==> src/rtl/demultiplexer_buffered_if.sv <==
// demultiplexer_buffered_if
//   Bundles the producer stream and the two consumer streams of
//   demultiplexer_buffered.
//   Parameter: inputWidth - data width of in, out0 and out1.
//   Signals:
//     in, inValid, select    producer word, its valid flag and its destination
//     inReady                block accepts the producer transfer this cycle
//     out0/out1              head word of FIFO 0 / FIFO 1
//     out0Valid/out1Valid    FIFO 0 / FIFO 1 is non-empty
//     out0Ready/out1Ready    sink 0 / sink 1 consumes the head word
//   Modports: slave is the block's view, master is the producer/sink side.
interface demultiplexer_buffered_if #(
    parameter int inputWidth = 8
);
    logic [inputWidth-1:0] in;
    logic                  inValid;
    logic                  inReady;
    logic                  select;
    logic [inputWidth-1:0] out0;
    logic                  out0Valid;
    logic                  out0Ready;
    logic [inputWidth-1:0] out1;
    logic                  out1Valid;
    logic                  out1Ready;

    modport slave (
        input  in, inValid, select, out0Ready, out1Ready,
        output inReady, out0, out0Valid, out1, out1Valid
    );

    modport master (
        output in, inValid, select, out0Ready, out1Ready,
        input  inReady, out0, out0Valid, out1, out1Valid
    );
endinterface

==> src/rtl/demultiplexer_buffered.sv <==
// demultiplexer_buffered
//   Distributes one producer stream to two sinks. Each sink owns a 2-entry
//   FIFO so a stalled sink never blocks traffic to the other one.
//   Ports:
//     clk      rising-edge clock
//     rst_n    asynchronous active-low reset; clears FIFOs and outputs
//     bus      demultiplexer_buffered_if.slave (producer + both sinks)
//     count0/count1  saturating push counters, only when DEMUX_STATS_EN
//   Optional feature macro: DEMUX_STATS_EN (default build: undefined).
module demultiplexer_buffered #(
    parameter int inputWidth = 8
) (
    input  logic                     clk,
    input  logic                     rst_n,
    demultiplexer_buffered_if.slave  bus
`ifdef DEMUX_STATS_EN
    ,
    output logic [7:0]               count0,
    output logic [7:0]               count1
`endif
);

    logic [inputWidth-1:0] mem [2][2];
    logic [1:0]            occ [2];
    logic [1:0]            rptr;
    logic [1:0]            wptr;

    logic [1:0] full;
    logic [1:0] out_ready;
    logic [1:0] sel_hot;
    logic [1:0] push;
    logic [1:0] pop;
    logic       ready;

    // inReady looks only at select and registered occupancy; the sink
    // ready lines never feed it, so a full FIFO refuses even when draining.
    always_comb begin
        full      = {occ[1] == 2'd2, occ[0] == 2'd2};
        out_ready = {bus.out1Ready, bus.out0Ready};
        sel_hot   = {bus.select, ~bus.select};
        ready     = ~full[bus.select];
        push      = {2{bus.inValid & ready}} & sel_hot;
        pop       = {occ[1] != 2'd0, occ[0] != 2'd0} & out_ready;
    end

    always_ff @(posedge clk or negedge rst_n) begin
        if (!rst_n) begin
            for (int i = 0; i < 2; i++) begin
                occ[i]    <= 2'd0;
                mem[i][0] <= '0;
                mem[i][1] <= '0;
            end
            rptr <= 2'b00;
            wptr <= 2'b00;
        end else begin
            for (int i = 0; i < 2; i++) begin
                if (push[i]) begin
                    mem[i][wptr[i]] <= bus.in;
                    wptr[i]         <= ~wptr[i];
                end
                if (pop[i]) begin
                    rptr[i] <= ~rptr[i];
                end
                case ({push[i], pop[i]})
                    2'b10:   occ[i] <= occ[i] + 2'd1;
                    2'b01:   occ[i] <= occ[i] - 2'd1;
                    default: occ[i] <= occ[i];
                endcase
            end
        end
    end

    // The head entry is only overwritten when it is not the live head, so
    // outN stays stable while a sink stalls. Storage is cleared on reset
    // so both outputs read 0 immediately.
    assign bus.inReady   = ready;
    assign bus.out0      = mem[0][rptr[0]];
    assign bus.out1      = mem[1][rptr[1]];
    assign bus.out0Valid = (occ[0] != 2'd0);
    assign bus.out1Valid = (occ[1] != 2'd0);

`ifdef DEMUX_STATS_EN
    logic [7:0] cnt [2];

    function automatic logic [7:0] sat_inc(input logic [7:0] v);
        return (v == 8'hFF) ? v : v + 8'd1;
    endfunction

    always_ff @(posedge clk or negedge rst_n) begin
        if (!rst_n) begin
            cnt[0] <= 8'd0;
            cnt[1] <= 8'd0;
        end else begin
            for (int i = 0; i < 2; i++) begin
                if (push[i]) begin
                    cnt[i] <= sat_inc(cnt[i]);
                end
            end
        end
    end

    assign count0 = cnt[0];
    assign count1 = cnt[1];
`endif

endmodule

==> src/flat_wrapper.sv <==
// flat-port wrapper written by rule: the top's interface ports become plain ports
module demultiplexer_buffered_flat 
#(
    parameter int inputWidth = 8
)
  (clk, rst_n, bus_in, bus_inValid, bus_select, bus_out0Ready, bus_out1Ready, bus_inReady, bus_out0, bus_out0Valid, bus_out1, bus_out1Valid);
  demultiplexer_buffered_if #(.inputWidth(inputWidth)) bus_i ();
  input  logic clk;
  input  logic rst_n;
  input wire logic [$bits(bus_i.in)-1:0] bus_in;
  input wire logic [$bits(bus_i.inValid)-1:0] bus_inValid;
  input wire logic [$bits(bus_i.select)-1:0] bus_select;
  input wire logic [$bits(bus_i.out0Ready)-1:0] bus_out0Ready;
  input wire logic [$bits(bus_i.out1Ready)-1:0] bus_out1Ready;
  output wire logic [$bits(bus_i.inReady)-1:0] bus_inReady;
  output wire logic [$bits(bus_i.out0)-1:0] bus_out0;
  output wire logic [$bits(bus_i.out0Valid)-1:0] bus_out0Valid;
  output wire logic [$bits(bus_i.out1)-1:0] bus_out1;
  output wire logic [$bits(bus_i.out1Valid)-1:0] bus_out1Valid;
  assign bus_i.in = bus_in;
  assign bus_i.inValid = bus_inValid;
  assign bus_i.select = bus_select;
  assign bus_i.out0Ready = bus_out0Ready;
  assign bus_i.out1Ready = bus_out1Ready;
  assign bus_inReady = bus_i.inReady;
  assign bus_out0 = bus_i.out0;
  assign bus_out0Valid = bus_i.out0Valid;
  assign bus_out1 = bus_i.out1;
  assign bus_out1Valid = bus_i.out1Valid;
  demultiplexer_buffered #(.inputWidth(inputWidth)) u_core (.clk(clk), .rst_n(rst_n), .bus(bus_i));
endmodule
==> config.mk <==
export PLATFORM = asap7
export DESIGN_NAME = demultiplexer_buffered_flat
export DESIGN_NICKNAME = d
export VERILOG_FILES = /design/src/rtl/demultiplexer_buffered_if.sv /design/src/rtl/demultiplexer_buffered.sv /design/src/flat_wrapper.sv
export SDC_FILE = /design/constraint.sdc
export NUM_CORES = 1
export LEC_CHECK = 0
export BUFFER_PORTS_ARGS = -buffer_cell BUFx2_ASAP7_75t_R
export CAP_MARGIN = 10
export CORE_ASPECT_RATIO = 1.25
export CORE_MARGIN = 1
export CORE_UTILIZATION = 60
export CORNER = TC
export DETAILED_ROUTE_END_ITERATION = 10
export PLACE_DENSITY_LB_ADDON = 0.08
export SLEW_MARGIN = 10
export SYNTH_ARGS = -nofsm -noshare
export SYNTH_HDL_FRONTEND = slang
export SYNTH_SLANG_ARGS = --single-unit
export TNS_END_PERCENT = 30
==> constraint.sdc <==
# times in ps, capacitances in fF
create_clock -name clk -period 335 [get_ports clk]
set_input_delay 33.5 -clock clk [delete_from_list [all_inputs] [get_ports clk]]
set_output_delay 33.5 -clock clk [all_outputs]
set_load 1 [all_outputs]
After elaboration in Yosys (flattened, before gate mapping) --
Index checks and enable logic that the tools add are counted.
Word-level totals: flip-flop bits (word level) 40, output and inout port bits 19
Cells by class: $add $sub $neg 4, $lt $le $gt $ge 7, equality and inequality tests 6, mux-type cells 16, bitwise gates (word level) 13, reduce and logical (&&, ||, !) cells 6
Operators with widths (number):
- 8-bit two-way mux | 8
- 16-bit bitwise mux | 2
- 8-bit demux with 1-bit select | 2
- 2-bit == test, second input constant | 4
- 2-bit >= comparator, second input constant | 4
- 1-bit NOT with 2-bit output | 4
- 2-bit case mux with 2 select lines | 2
- 2-bit nonzero test | 4
- 1-bit NOT | 6
- 2-bit by 1-bit adder with 2-bit output, second input constant | 2
- 2-bit bitwise AND | 2
- 2-bit by 1-bit == test with 1-bit output, second input constant | 2
- 2-bit by 1-bit less-than comparator with 1-bit output, second input constant | 2
- 2-bit by 1-bit subtractor with 2-bit output, second input constant | 2
- 1-bit logical AND | 2
- 1-bit by 2-bit less-than comparator with 1-bit output, second input constant | 1
- 1-bit two-way mux | 2
- 1-bit bitwise AND | 1

Depth between registers and ports, before layout --
Gate-level depths: netlist (run 1).
word-level depth 8, mapped depth 5

Least setup slack after synthesis (run 1) --
OpenSTA, ideal clock, no wires.
kind flip-flop to flip-flop, from reg u_core.occ[1] (netlist name), to reg u_core.mem[0] (netlist name), arrival 195.8 ps, required time 316.2 ps, setup slack 120.4 ps, stages on the path, launching flop included 5, path buffers 1, period minus slack after synthesis 214.6 ps, cell sequence DFFASRHQNx1 -> INVx2 -> AO211x2 -> BUFx6f -> OA21x2
On the way: longest elaborated chain between the ends 6
RTL lines:
- from (decl) | RTL line demultiplexer_buffered.sv:24 | logic [1:0] occ [2];
- from (signal, indexed assignment) | RTL line demultiplexer_buffered.sv:65 | 2'b10: occ[i] <= occ[i] + 2'd1;
- from (signal, indexed assignment) | RTL line demultiplexer_buffered.sv:66 | 2'b01: occ[i] <= occ[i] - 2'd1;
- from (signal, indexed assignment) | RTL line demultiplexer_buffered.sv:67 | default: occ[i] <= occ[i];
- 2-bit == test | RTL line demultiplexer_buffered.sv:38 | full = {occ[1] == 2'd2, occ[0] == 2'd2};
- 1-bit two-way mux (not written as such) (2 in series) | RTL line demultiplexer_buffered.sv:41 | ready = ~full[bus.select];
- 1-bit NOT | RTL line demultiplexer_buffered.sv:41
- 1-bit bitwise AND | RTL line demultiplexer_buffered.sv:42 | push = {2{bus.inValid & ready}} & sel_hot;
- 2-bit bitwise AND | RTL line demultiplexer_buffered.sv:42
- to (signal, indexed assignment) | RTL line demultiplexer_buffered.sv:58 | mem[i][wptr[i]] <= bus.in;
- to (decl) | RTL line demultiplexer_buffered.sv:23 | logic [inputWidth-1:0] mem [2][2];
No other way between the ends. The select of a mux whose other input is x is not followed. A chain may end at the register's enable or synchronous reset.

Final worst setup path (run 1) --
from reg u_core.rptr[0], to out bus_out0[6]
On the way: longest elaborated chain between the ends 4
RTL lines:
- from (decl) | RTL line demultiplexer_buffered.sv:25 | logic [1:0] rptr;
- from (signal, indexed assignment) | RTL line demultiplexer_buffered.sv:62 | rptr[i] <= ~rptr[i];
- 1-bit NOT with 2-bit output (not written as such) | RTL line demultiplexer_buffered.sv:77 | assign bus.out0 = mem[0][rptr[0]];
- 8-bit two-way mux (not written as such) (3 in series) | RTL line demultiplexer_buffered.sv:77
- to (decl) | RTL line flat_wrapper.sv:16 | output wire logic [$bits(bus_i.out0)-1:0] bus_out0;
No other way between the ends. The select of a mux whose other input is x is not followed.

==> impl_results.md, run 1 <==
- Status: completed
- Top cells by area, synth: DFFASRHQNx1 (49%), OA21x2 (14%), NAND2x1 (11%)
- Top-count cell post-synth: OA21x2
- Mapped cell area: 30.6 um^2
- Adder-cell share of the synthesized area: 0%
- Synth top cells by count: OA21x2 (42), DFFASRHQNx1 (40), NAND2x1 (37)
- Io pins: 33
- Layout Nets: 303
- Die Wd: 8.39 um
- Total Routing Usage GR: 7.52%
- Minimum clock period: 291 ps
- Worst reg2reg path depth: 4
- Num CTS Buffers: 5
- Max Root-Sink Buffers: 2
- Ant diodes: 0
- Simple-Gate Fraction of Synth Area: 18.3%
- Slew Limit Fails: 0
- RSZ-0062 raised after global routing: false
- Resized cells post-CTS: 0
- Register area share after synthesis: 49.5%
- Critical Path Source Type: flip-flop
- Setup bufs post-CTS: 0
- H-tree depth: 2
- Reg-to-reg endpoint: u_core.mem[30]$_DFFE_PN0P_
- Synth unique cells: 23
- Syn Inst Count: 213
- Routed wire length: 489 um
- I/O Buffers: 32
- CTS tree: done
- Leak pwr: 22.7 nW
- Main combinational cell family by area after synthesis: compound AO/OA/AOI/OAI gates
- Final Instance Area: 36.6 um^2
- CTS root buffer: BUFx2
- Critical Path RT: 302 ps
- Post-DRT Antenna Nets: 0
- Layout area overhead: 19.6%
- TritonRoute pass-1 iters: 2
- Async S/R FF share, synth: 100%
- Reg clk slew, reported paths: 33 ps
- Vias: 2,006
- 1st-iter DRT viols: 55
- Max Cap Viol: 0
- Core Area: 49.5 um^2
- Synth warn: 1
- Worst setup path class: reg -> out
- Register bit total from synthesis: 40
- Mean Syn Cell Area: 0.144 um^2
- Share of cells above drive strength 1: 36.7%
- Worst setup EP type: output port
- Compound-Gate Fraction of Synth Area: 20.9%
- DP Area: 35.5 um^2
- Global-route wire length before repair: 795 um
- Final Cycle Share: 86.9%
- Reg-to-reg slack, setup: 92 ps
- # rows: 29
- Hold WC Path Type: in -> async
- Max frequency: 3430 MHz
- Wire per inst: 1.41 um
- Worst Clk Skew: 4.58 ps
- Via/cell ratio: 5.78
- Clock latency on the worst-skew pair: 53 ps
- DRC viols: 0
- Leading area contributor after synthesis: DFFASRHQNx1
- Main synth FF type: DFFASRHQNx1
- Fill count: 273
- TNS Setup: 0 ps
- Worst IR Drop VDD: 0.00432 V
- Number of global-route vias before repair: 1,800
- Final hold viol count: 0
- Largest net degree at the start of global routing: 41
- Worst-path maximum fanout: 17
- # clock sinks: 40
- Cell Pwr Density: 18,700 mW/mm^2
- Initial Util: 62.0%
- Worst r2r src: u_core.occ[2]$_DFFE_PN0P_
- Tightest Pin Transition: 177 ps
- Placer Congestion: 0.502
- Die Ht: 9.99 um
- Top cell type's share of synthesized area: 49.5%
- Worst path arrival time: 258 ps
- Total gr overflow: 0
- Xor-xnor portion of the synthesized cell area: 3.14%
- # setup viols final: 0
- Dpl hpwl: 349 um
- Max-slew headroom: 44.8%
- Full die area: 83.8 um^2
-- cells in the final DEF, fill, tap and decap left out --
cell         synthesis  routed
BUFx3                2       1
NOR2x1               1       1
OA211x2              1       1
NAND2x1             37      37
OAI21x1              1       1
XNOR2x2              6       6
AO211x2              3       3
OR4x1                1       1
AO32x1               1       1
BUFx2                5      45
NAND2x2              1       1
INVx1               31      31
TIEHIx1              1      40
AND2x2               3       3
INVx2                2       2
OR3x1               10      10
OA21x2              42      42
AND3x1               9       9
AO21x1              11      11
OR4x2                1       1
BUFx10               0       1
AOI21x1              1       1
DFFASRHQNx1         40      40
-- timing repair --
action / CTS / global route
hold buffers: 0 / 7
setup endpoints to repair: 0 / 0
hold endpoints to repair: 0 / 12
-- cells by family (layout without fill, tap and decap cells) --
group / Yosys count / count (layout)
compound gates: 60 / 60
xor+xnor: 6 / 6
buf+inv: 43 / 80
flops: 40 / 40
other cells: 1 / 40
simple gates: 63 / 63
-- power by group --
group / switching [W] / leakage (nW) / internal (W)
clock network: 0.0000435 / 0.716 / 0.0000307
logic: 0.000118 / 14.7 / 0.000182
registers: 0.0000714 / 7.28 / 0.000238
total: 0.000233 / 22.7 / 0.000451
-- worst max-delay path by stage --
stage / from / endpoint
after floorplan: u_core.occ[1]$_DFFE_PN0P_ / u_core.mem[0]$_DFFE_PN0P_
after global placement: u_core.occ[2]$_DFFE_PN0P_ / u_core.mem[30]$_DFFE_PN0P_
after detailed placement: u_core.occ[2]$_DFFE_PN0P_ / u_core.mem[26]$_DFFE_PN0P_
after CTS: u_core.rptr[1]$_DFFE_PN0P_ / bus_out1[3]
after global routing: u_core.rptr[1]$_DFFE_PN0P_ / bus_out1[7]
final: u_core.rptr[0]$_DFFE_PN0P_ / bus_out0[6]
-- layer usage --
metal  global-route usage (%)  vias up  wire length, um
M7                          0        -                0
M6                          0        0                0
M5                       3.33        0               21
M4                       2.74       25               54
M3                       14.5      132              245
M2                       16.6     1055              168
M1                          -      794                -
-- per-stage QoR --
stage	setup WS, ps	hold slack, ps	cells	total power (W)	util (%)
after global placement	99.2	66.2	333	0.000611	71.7
after global routing	30.4	0.201	347	0.000709	74.1
after detailed placement	99.3	66.6	333	0.000613	71.7
final	43.9	2.64	347	0.000684	74.1
after CTS	40.1	0.600	340	0.000685	73.0
after floorplan	120	12.3	252	0.000548	-
-- registers in the layout (all words and copies together) (netlist names) --
name	count
u_core.rptr	2
u_core.mem	32
u_core.occ	4
u_core.wptr	2
-- critical path, stage by stage (launching register included) --
cell and delay [ps]:
DFFASRHQNx1 122, NAND2x1 35, OA21x2 26, BUFx2 19
-- cell type report --
| type | instances | area (um^2) | share of cell area (%) |
|---|---|---|---|
| multi-input cells | 129 | 13.0 | 35.5 |
| inverters | 33 | 1.47 | 4.02 |
| repair buffers | 40 | 2.93 | 8.00 |
| tie cells | 40 | 1.75 | 4.78 |
| well taps | 58 | 1.69 | 4.62 |
| clock buffers | 7 | 0.642 | 1.75 |
| flip-flops and latches | 40 | 15.2 | 41.4 |
(Power assumes the default switching activity.)
==> inputs of run 2 (changes only) <==
--- a/config.mk
+++ b/config.mk
@@ -12,6 +12,7 @@
 export CORE_UTILIZATION = 60
 export CORNER = TC
 export DETAILED_ROUTE_END_ITERATION = 10
+export MAX_ROUTING_LAYER = M5
 export PLACE_DENSITY_LB_ADDON = 0.08
 export SLEW_MARGIN = 10
 export SYNTH_ARGS = -nofsm -noshare
==> run 2 against run 1 <==
- first-iteration DRC count fell by 7.3%
- sequential share of layout area rose by 0.083 points
- final cell count fell by 0.29%
- total power barely moved
- clock-buffer cell count did not move
- register-to-register slack barely moved
- largest power group unchanged
==> impl_results.md, run 2 (synthesized netlist as in run 1, its figures left out) <==
- Worst setup EP type: output port
- Minimum clock period: 293 ps (+1.59 ps)
- Final hold viol count: 0 (unchanged)
- Max Root-Sink Buffers: 2 (unchanged)
- Max-slew headroom: 45.8% (+1.0 points)
- # rows: 29 (unchanged)
- Worst path arrival time: 259 ps (+2 ps)
- Max FFs per register: 32 (unchanged)
- Final Instance Area: 36.6 um^2 (-0.20%)
- Routed wire length: 491 um (+0.41%)
- Total Routing Usage GR: 10.0% (+2.5 points)
- Number of global-route vias before repair: 1,829 (+1.6%)
- Initial Util: 62.0% (unchanged)
- Dpl ws: 98.5 ps (-0.807 ps)
- Clock latency on the worst-skew pair: 53 ps (about the same)
- Die Ht: 9.99 um (unchanged)
- Layout area overhead: 19.3%
- Max frequency: 3420 MHz (-0.54%)
- Share of cells above drive strength 1: 36.5% (-0.22 points)
- Num CTS Buffers: 5 (unchanged)
- Hold WC Path Type: in -> reg
- Full die area: 83.8 um^2 (unchanged)
- PnR worst setup slack: 42.3 ps (-1.59 ps)
- Post-DRT Antenna Nets: 0 (unchanged)
- Wire length on M4: 40 um (-26%)
- Placer Congestion: 0.538 (+7.1%)
- Max Cap Viol: 0 (unchanged)
- # setup viols final: 0 (unchanged)
- Worst IR Drop VDD: 0.00413 V (-4.4%)
- CTS tree: done
- Total gr overflow: 0 (unchanged)
- Slew Limit Fails: 0 (unchanged)
- Worst Clk Skew: 4.84 ps (+0.261 ps)
- Global-route wire length before repair: 816 um (+2.6%)
- Wire per inst: 1.42 um (+0.70%)
- # clock sinks: 40 (unchanged)
- Most flop-heavy register: u_core.mem
- Largest registers: u_core.mem (32), u_core.occ (4)
- Reg clk slew, reported paths: 34 ps (about the same)
- Via/cell ratio: 5.87 (+1.6%)
- Status: completed
- Die Wd: 8.39 um (unchanged)
- I/O Buffers: 32 (unchanged)
- DP Area: 35.5 um^2 (unchanged)
- Worst setup path class: reg -> out
- Fill count: 302 (+11%)
- Placed cells: 333 (unchanged)
- Largest net degree at the start of global routing: 41 (unchanged)
- Final Cycle Share: 87.4% (+0.48 points)
- Design Power: 0.000684 W (about the same)
- 1st-iter DRT viols: 51 (-7.3%)
- Critical Path Source Type: flip-flop
- Io pins: 33 (unchanged)
- Leak pwr: 22.6 nW (-0.30%)
- Critical Path RT: 302 ps (about the same)
- Worst-path maximum fanout: 17 (unchanged)
- TritonRoute pass-1 iters: 2 (unchanged)
- Vias: 2,032 (+1.3%)
- Core Area: 49.5 um^2 (unchanged)
- Dpl hpwl: 351 um (+0.75%)
- Layout Nets: 302 (-0.33%)
- Routed M2 length: 186 um (+11%)
- Leading cell types in the layout, fill and taps excluded: BUFx2 (44), OA21x2 (42), DFFASRHQNx1 (40), TIEHIx1 (40), NAND2x1 (37)
- Ant diodes: 0 (unchanged)
- M3 WL: 246 um (+0.41%)
- Tightest Pin Transition: 173 ps (-3.28 ps)
- DRC viols: 0 (unchanged)
- Commonest non-fill, non-tap cell in the layout: BUFx2
- H-tree depth: 2 (unchanged)
- CTS root buffer: BUFx2
- RSZ-0062 raised after global routing: false
- TNS Setup: 0 ps (unchanged)
- Non-filler instance count after layout: 346 (-0.29%)
- Cell Pwr Density: 18,700 mW/mm^2 (+0.23%)
## run 2: changes by cell type in the layout (fill, tap and decap cells not counted)
cell	change
BUFx2	-1
## run 2: final timing paths
kind	startpoint	to	slack (ps)	cells after the start
worst min-delay path	bus_in[1]	u_core.mem[9]$_DFFE_PN0P_	4	2
min in group asynchronous	rst_n	u_core.occ[3]$_DFFE_PN0P_	5	1
worst max-delay path	u_core.rptr[1]$_DFFE_PN0P_	bus_out1[0]	42	3
max in group asynchronous	rst_n	u_core.wptr[1]$_DFFE_PN0P_	290	1
worst min register to register	u_core.mem[4]$_DFFE_PN0P_	u_core.mem[4]$_DFFE_PN0P_	68	2
worst max register to register	u_core.occ[2]$_DFFE_PN0P_	u_core.mem[30]$_DFFE_PN0P_	92	4
## run 2: metal layers
layer | GRT usage, % | part of all wire (%) | vias to the layer above
M1 | - | - | 792
M6 | - | 0 | 0
M7 | - | 0 | -
M3 | 14.9 | 50 | 100
M4 | 2.34 | 8.1 | 25
M2 | 17.9 | 38 | 1115
M5 | 2.62 | 3.7 | 0
## run 2: final cells by class
cell class | count | area [um^2] | share of cell area, %
Tie cell | 40 | 1.75 | 4.78
Multi-Input combinational cell | 129 | 13.0 | 35.5
Tap cell | 58 | 1.69 | 4.63
Clock buffer | 7 | 0.642 | 1.75
Inverter | 33 | 1.47 | 4.03
Timing Repair Buffer | 39 | 2.86 | 7.82
Sequential cell | 40 | 15.2 | 41.5
## run 2: power by group
group / leakage, nW / internal, W / total [W] / switching, W
registers: 7.28 / 0.000238 / 0.000309 / 0.0000713
clock network: 0.716 / 0.0000307 / 0.0000745 / 0.0000439
logic: 14.6 / 0.000182 / 0.000300 / 0.000118
## run 2: what timing repair did
action	CTS	global route
gates resized for setup	0	0
setup buffers	0	0
hold buffers	0	6
endpoints found under the hold margin	0	11
## run 2: worst max-delay path, stage by stage, from the launching register on
cell and delay (ps):
DFFASRHQNx1 122, NAND2x1 36, OA21x2 27, BUFx2 19
## run 2: per-stage QoR
stage          hold WS (ps)  util [%]
3_5_place_dp           66.4      71.7
2_1_floorplan          12.3         -
6_report               3.88      73.9
4_1_cts               0.716      73.0
5_1_grt               0.525      73.9
3_3_place_gp           66.2      71.7
==> inputs of run 3 (changes only) <==
--- a/config.mk
+++ b/config.mk
@@ -9,7 +9,7 @@
 export CAP_MARGIN = 10
 export CORE_ASPECT_RATIO = 1.25
 export CORE_MARGIN = 1
-export CORE_UTILIZATION = 60
+export CORE_UTILIZATION = 52
 export CORNER = TC
 export DETAILED_ROUTE_END_ITERATION = 10
 export MAX_ROUTING_LAYER = M5
==> constraint.sdc (replaced) <==
# times in ps, capacitances in fF
create_clock -name clk -period 268 [get_ports clk]
set_input_delay 26.8 -clock clk [delete_from_list [all_inputs] [get_ports clk]]
set_output_delay 26.8 -clock clk [all_outputs]
set_load 1 [all_outputs]
==> run 3 against run 2 <==
- global-route usage shrank 1.0 points
- critical path depth grew 1
- sequential power grew 16%
- total power grew 26%
- sequential share of layout area shrank 1.2 points
- combinational power grew 38%
- flip-flop and latch count is the same
- final area grew 2.9%
- setup slack lost 27 ps
- clock skew shrank 1.2 ps
- clock-buffer cell count grew 1
==> impl_results.md, run 3 (synthesized netlist as in run 1, its figures left out) <==
- Wire per inst: 1.32 um (-6.8%)
- Max FFs per register: 32 (unchanged)
- # clock sinks: 40 (unchanged)
- Dpl hpwl: 366 um (+4.1%)
- Worst Clk Skew: 3.60 ps (-1.24 ps)
- Worst r2r src: u_core.occ[0]$_DFFE_PN0P_
- Layout area overhead: 22.8%
- Reg-to-reg endpoint: u_core.mem[4]$_DFFE_PN0P_
- CTS root buffer: BUFx2
- Global-route wire length before repair: 841 um (+3.1%)
- Max Root-Sink Buffers: 2 (unchanged)
- H-tree depth: 2 (unchanged)
- Fill count: 357 (+18%)
- Minimum clock period: 253 ps
- Setup crit start: u_core.rptr[1]$_DFFE_PN0P_
- Max Cap Viol: 0 (unchanged)
- Max frequency: 3950 MHz
- I/O Buffers: 32 (unchanged)
- Largest net degree at the start of global routing: 41 (unchanged)
- Worst reg2reg path depth: 4 (unchanged)
- Clock latency on the worst-skew pair: 52 ps (about the same)
- RSZ-0062 raised after global routing: false
- Reg-to-reg slack, setup: 47 ps (-46 ps)
- Ant diodes: 0 (unchanged)
- Worst-path maximum fanout: 16 (-1)
- TritonRoute pass-1 iters: 3 (+1)
- TNS Setup: 0 ps (unchanged)
- Total gr overflow: 0 (unchanged)
- Core Area: 56.9 um^2 (+15%)
- 1st-iter DRT viols: 9 (-82%)
- Post-DRT Antenna Nets: 0 (unchanged)
- Worst setup EP type: output port
- Io pins: 33 (unchanged)
- Full die area: 93.8 um^2 (+12%)
- # setup viols final: 0 (unchanged)
- Worst setup path class: reg -> out
- Vias: 1,996 (-1.8%)
- Slew Limit Fails: 0 (unchanged)
- Initial Util: 53.8% (-8.1 points)
- Status: completed
- Number of global-route vias before repair: 1,931 (+5.6%)
- Total Routing Usage GR: 9.00% (-1.0 points)
- Layout Nets: 313 (+3.6%)
- Final Cycle Share: 94.5%
- Placer Congestion: 0.523 (-2.8%)
- Leak pwr: 23.7 nW (+4.7%)
- Die Ht: 10.6 um (+5.9%)
- Tightest Pin Transition: 172 ps (-1.77 ps)
- Critical Path Source Type: flip-flop
- Resized cells post-CTS: 0 (unchanged)
- Max-slew headroom: 46.4% (+0.55 points)
- Most flop-heavy register: u_core.mem
- CTS tree: done
- Share of cells above drive strength 1: 39.0% (+2.5 points)
- Final hold viol count: 0 (unchanged)
- Reg clk slew, reported paths: 35 ps (about the same)
- Leading cell types in the layout, fill and taps excluded: BUFx2 (49), OA21x2 (42), DFFASRHQNx1 (40), TIEHIx1 (40), NAND2x1 (37)
- Largest registers: u_core.mem (32), u_core.occ (4)
- Hold WC Path Type: in -> async
- Critical Path RT: 241 ps (-60 ps)
- M3 WL: 234 um (-4.9%)
- Via/cell ratio: 5.51 (-6.1%)
- Wire length on M4: 36 um (-10%)
- # rows: 31 (+6.9%)
- CP Capture Point: bus_out1[7]
- Routed M2 length: 185 um (-0.54%)
- DRC viols: 0 (unchanged)
- Die Wd: 8.87 um (+5.6%)
- Worst path arrival time: 226 ps (-33 ps)
- Worst IR Drop VDD: 0.00417 V (+0.85%)
- Cell Pwr Density: 23,000 mW/mm^2 (+23%)
- Num CTS Buffers: 5 (unchanged)
- Commonest non-fill, non-tap cell in the layout: BUFx2
- Routed wire length: 479 um (-2.4%)
- Final Hold Slack: 0.268 ps (-3.61 ps)
[run 3: through the flow]
stage / util, % / total power [W] / instance area (um^2) / setup WS [ps] / std cells
final: 66.1 / 0.000865 / 37.6 / 14.8 / 362
after global routing: 66.1 / 0.000900 / 37.6 / 2.52 / 362
after CTS: 65.6 / 0.000867 / 37.4 / 3.50 / 359
after detailed placement: 63.1 / 0.000776 / 36.0 / 51.1 / 341
after global placement: 63.1 / 0.000773 / 36.0 / 54.2 / 341
after floorplan: - / 0.000685 / 32.4 / 53.4 / 252
[run 3: cell type report]
class	count	area [um^2]	share of cell area, %
inverter	33	1.47	3.91
multi-input combinational	129	13.0	34.5
timing repair buffer	50	3.76	10.0
clock buffer	8	0.685	1.82
tie	40	1.75	4.65
sequential	40	15.2	40.3
tap	62	1.81	4.80
[run 3: worst min-delay path by stage]
| stage | slack, ps | depth (start not counted) | startpoint | endpoint |
|---|---|---|---|---|
| final | 0.3 | 1 | rst_n | u_core.mem[7]$_DFFE_PN0P_ |
| after global placement | 60 | 2 | bus_in[6] | u_core.mem[14]$_DFFE_PN0P_ |
| after CTS | 3 | 1 | rst_n | u_core.mem[7]$_DFFE_PN0P_ |
| after global routing | 1 | 1 | rst_n | u_core.mem[7]$_DFFE_PN0P_ |
| after detailed placement | 60 | 2 | bus_in[6] | u_core.mem[14]$_DFFE_PN0P_ |
| after floorplan | 6 | 0 | rst_n | u_core.mem[0]$_DFFE_PN0P_ |
[run 3: power breakdown]
group,internal (W),switching (W),leakage (nW)
Clock,0.0000387,0.0000534,0.716
Combinational,0.000238,0.000175,15.7
Sequential,0.000298,0.0000618,7.28
Total,0.000574,0.000290,23.7
[run 3: worst max-delay path: stages, from the launching register on]
cell         delay [ps]
DFFASRHQNx1          70
BUFx3                40
NAND2x1              21
OA21x2               23
BUFx2                18
[run 3: routing by layer]
metal / track usage (%) / share of wire (%)
M7: - / 0
M6: - / 0
M5: 2.56 / 4.8
M4: 2.31 / 7.5
M3: 13.7 / 49
M2: 15.2 / 39
[run 3: what timing repair did]
action | in CTS | in global routing
setup buffers | 0 | 3
endpoints found under the setup margin | 0 | 1
hold endpoints to repair | 18 | 0
hold buffers | 10 | 0
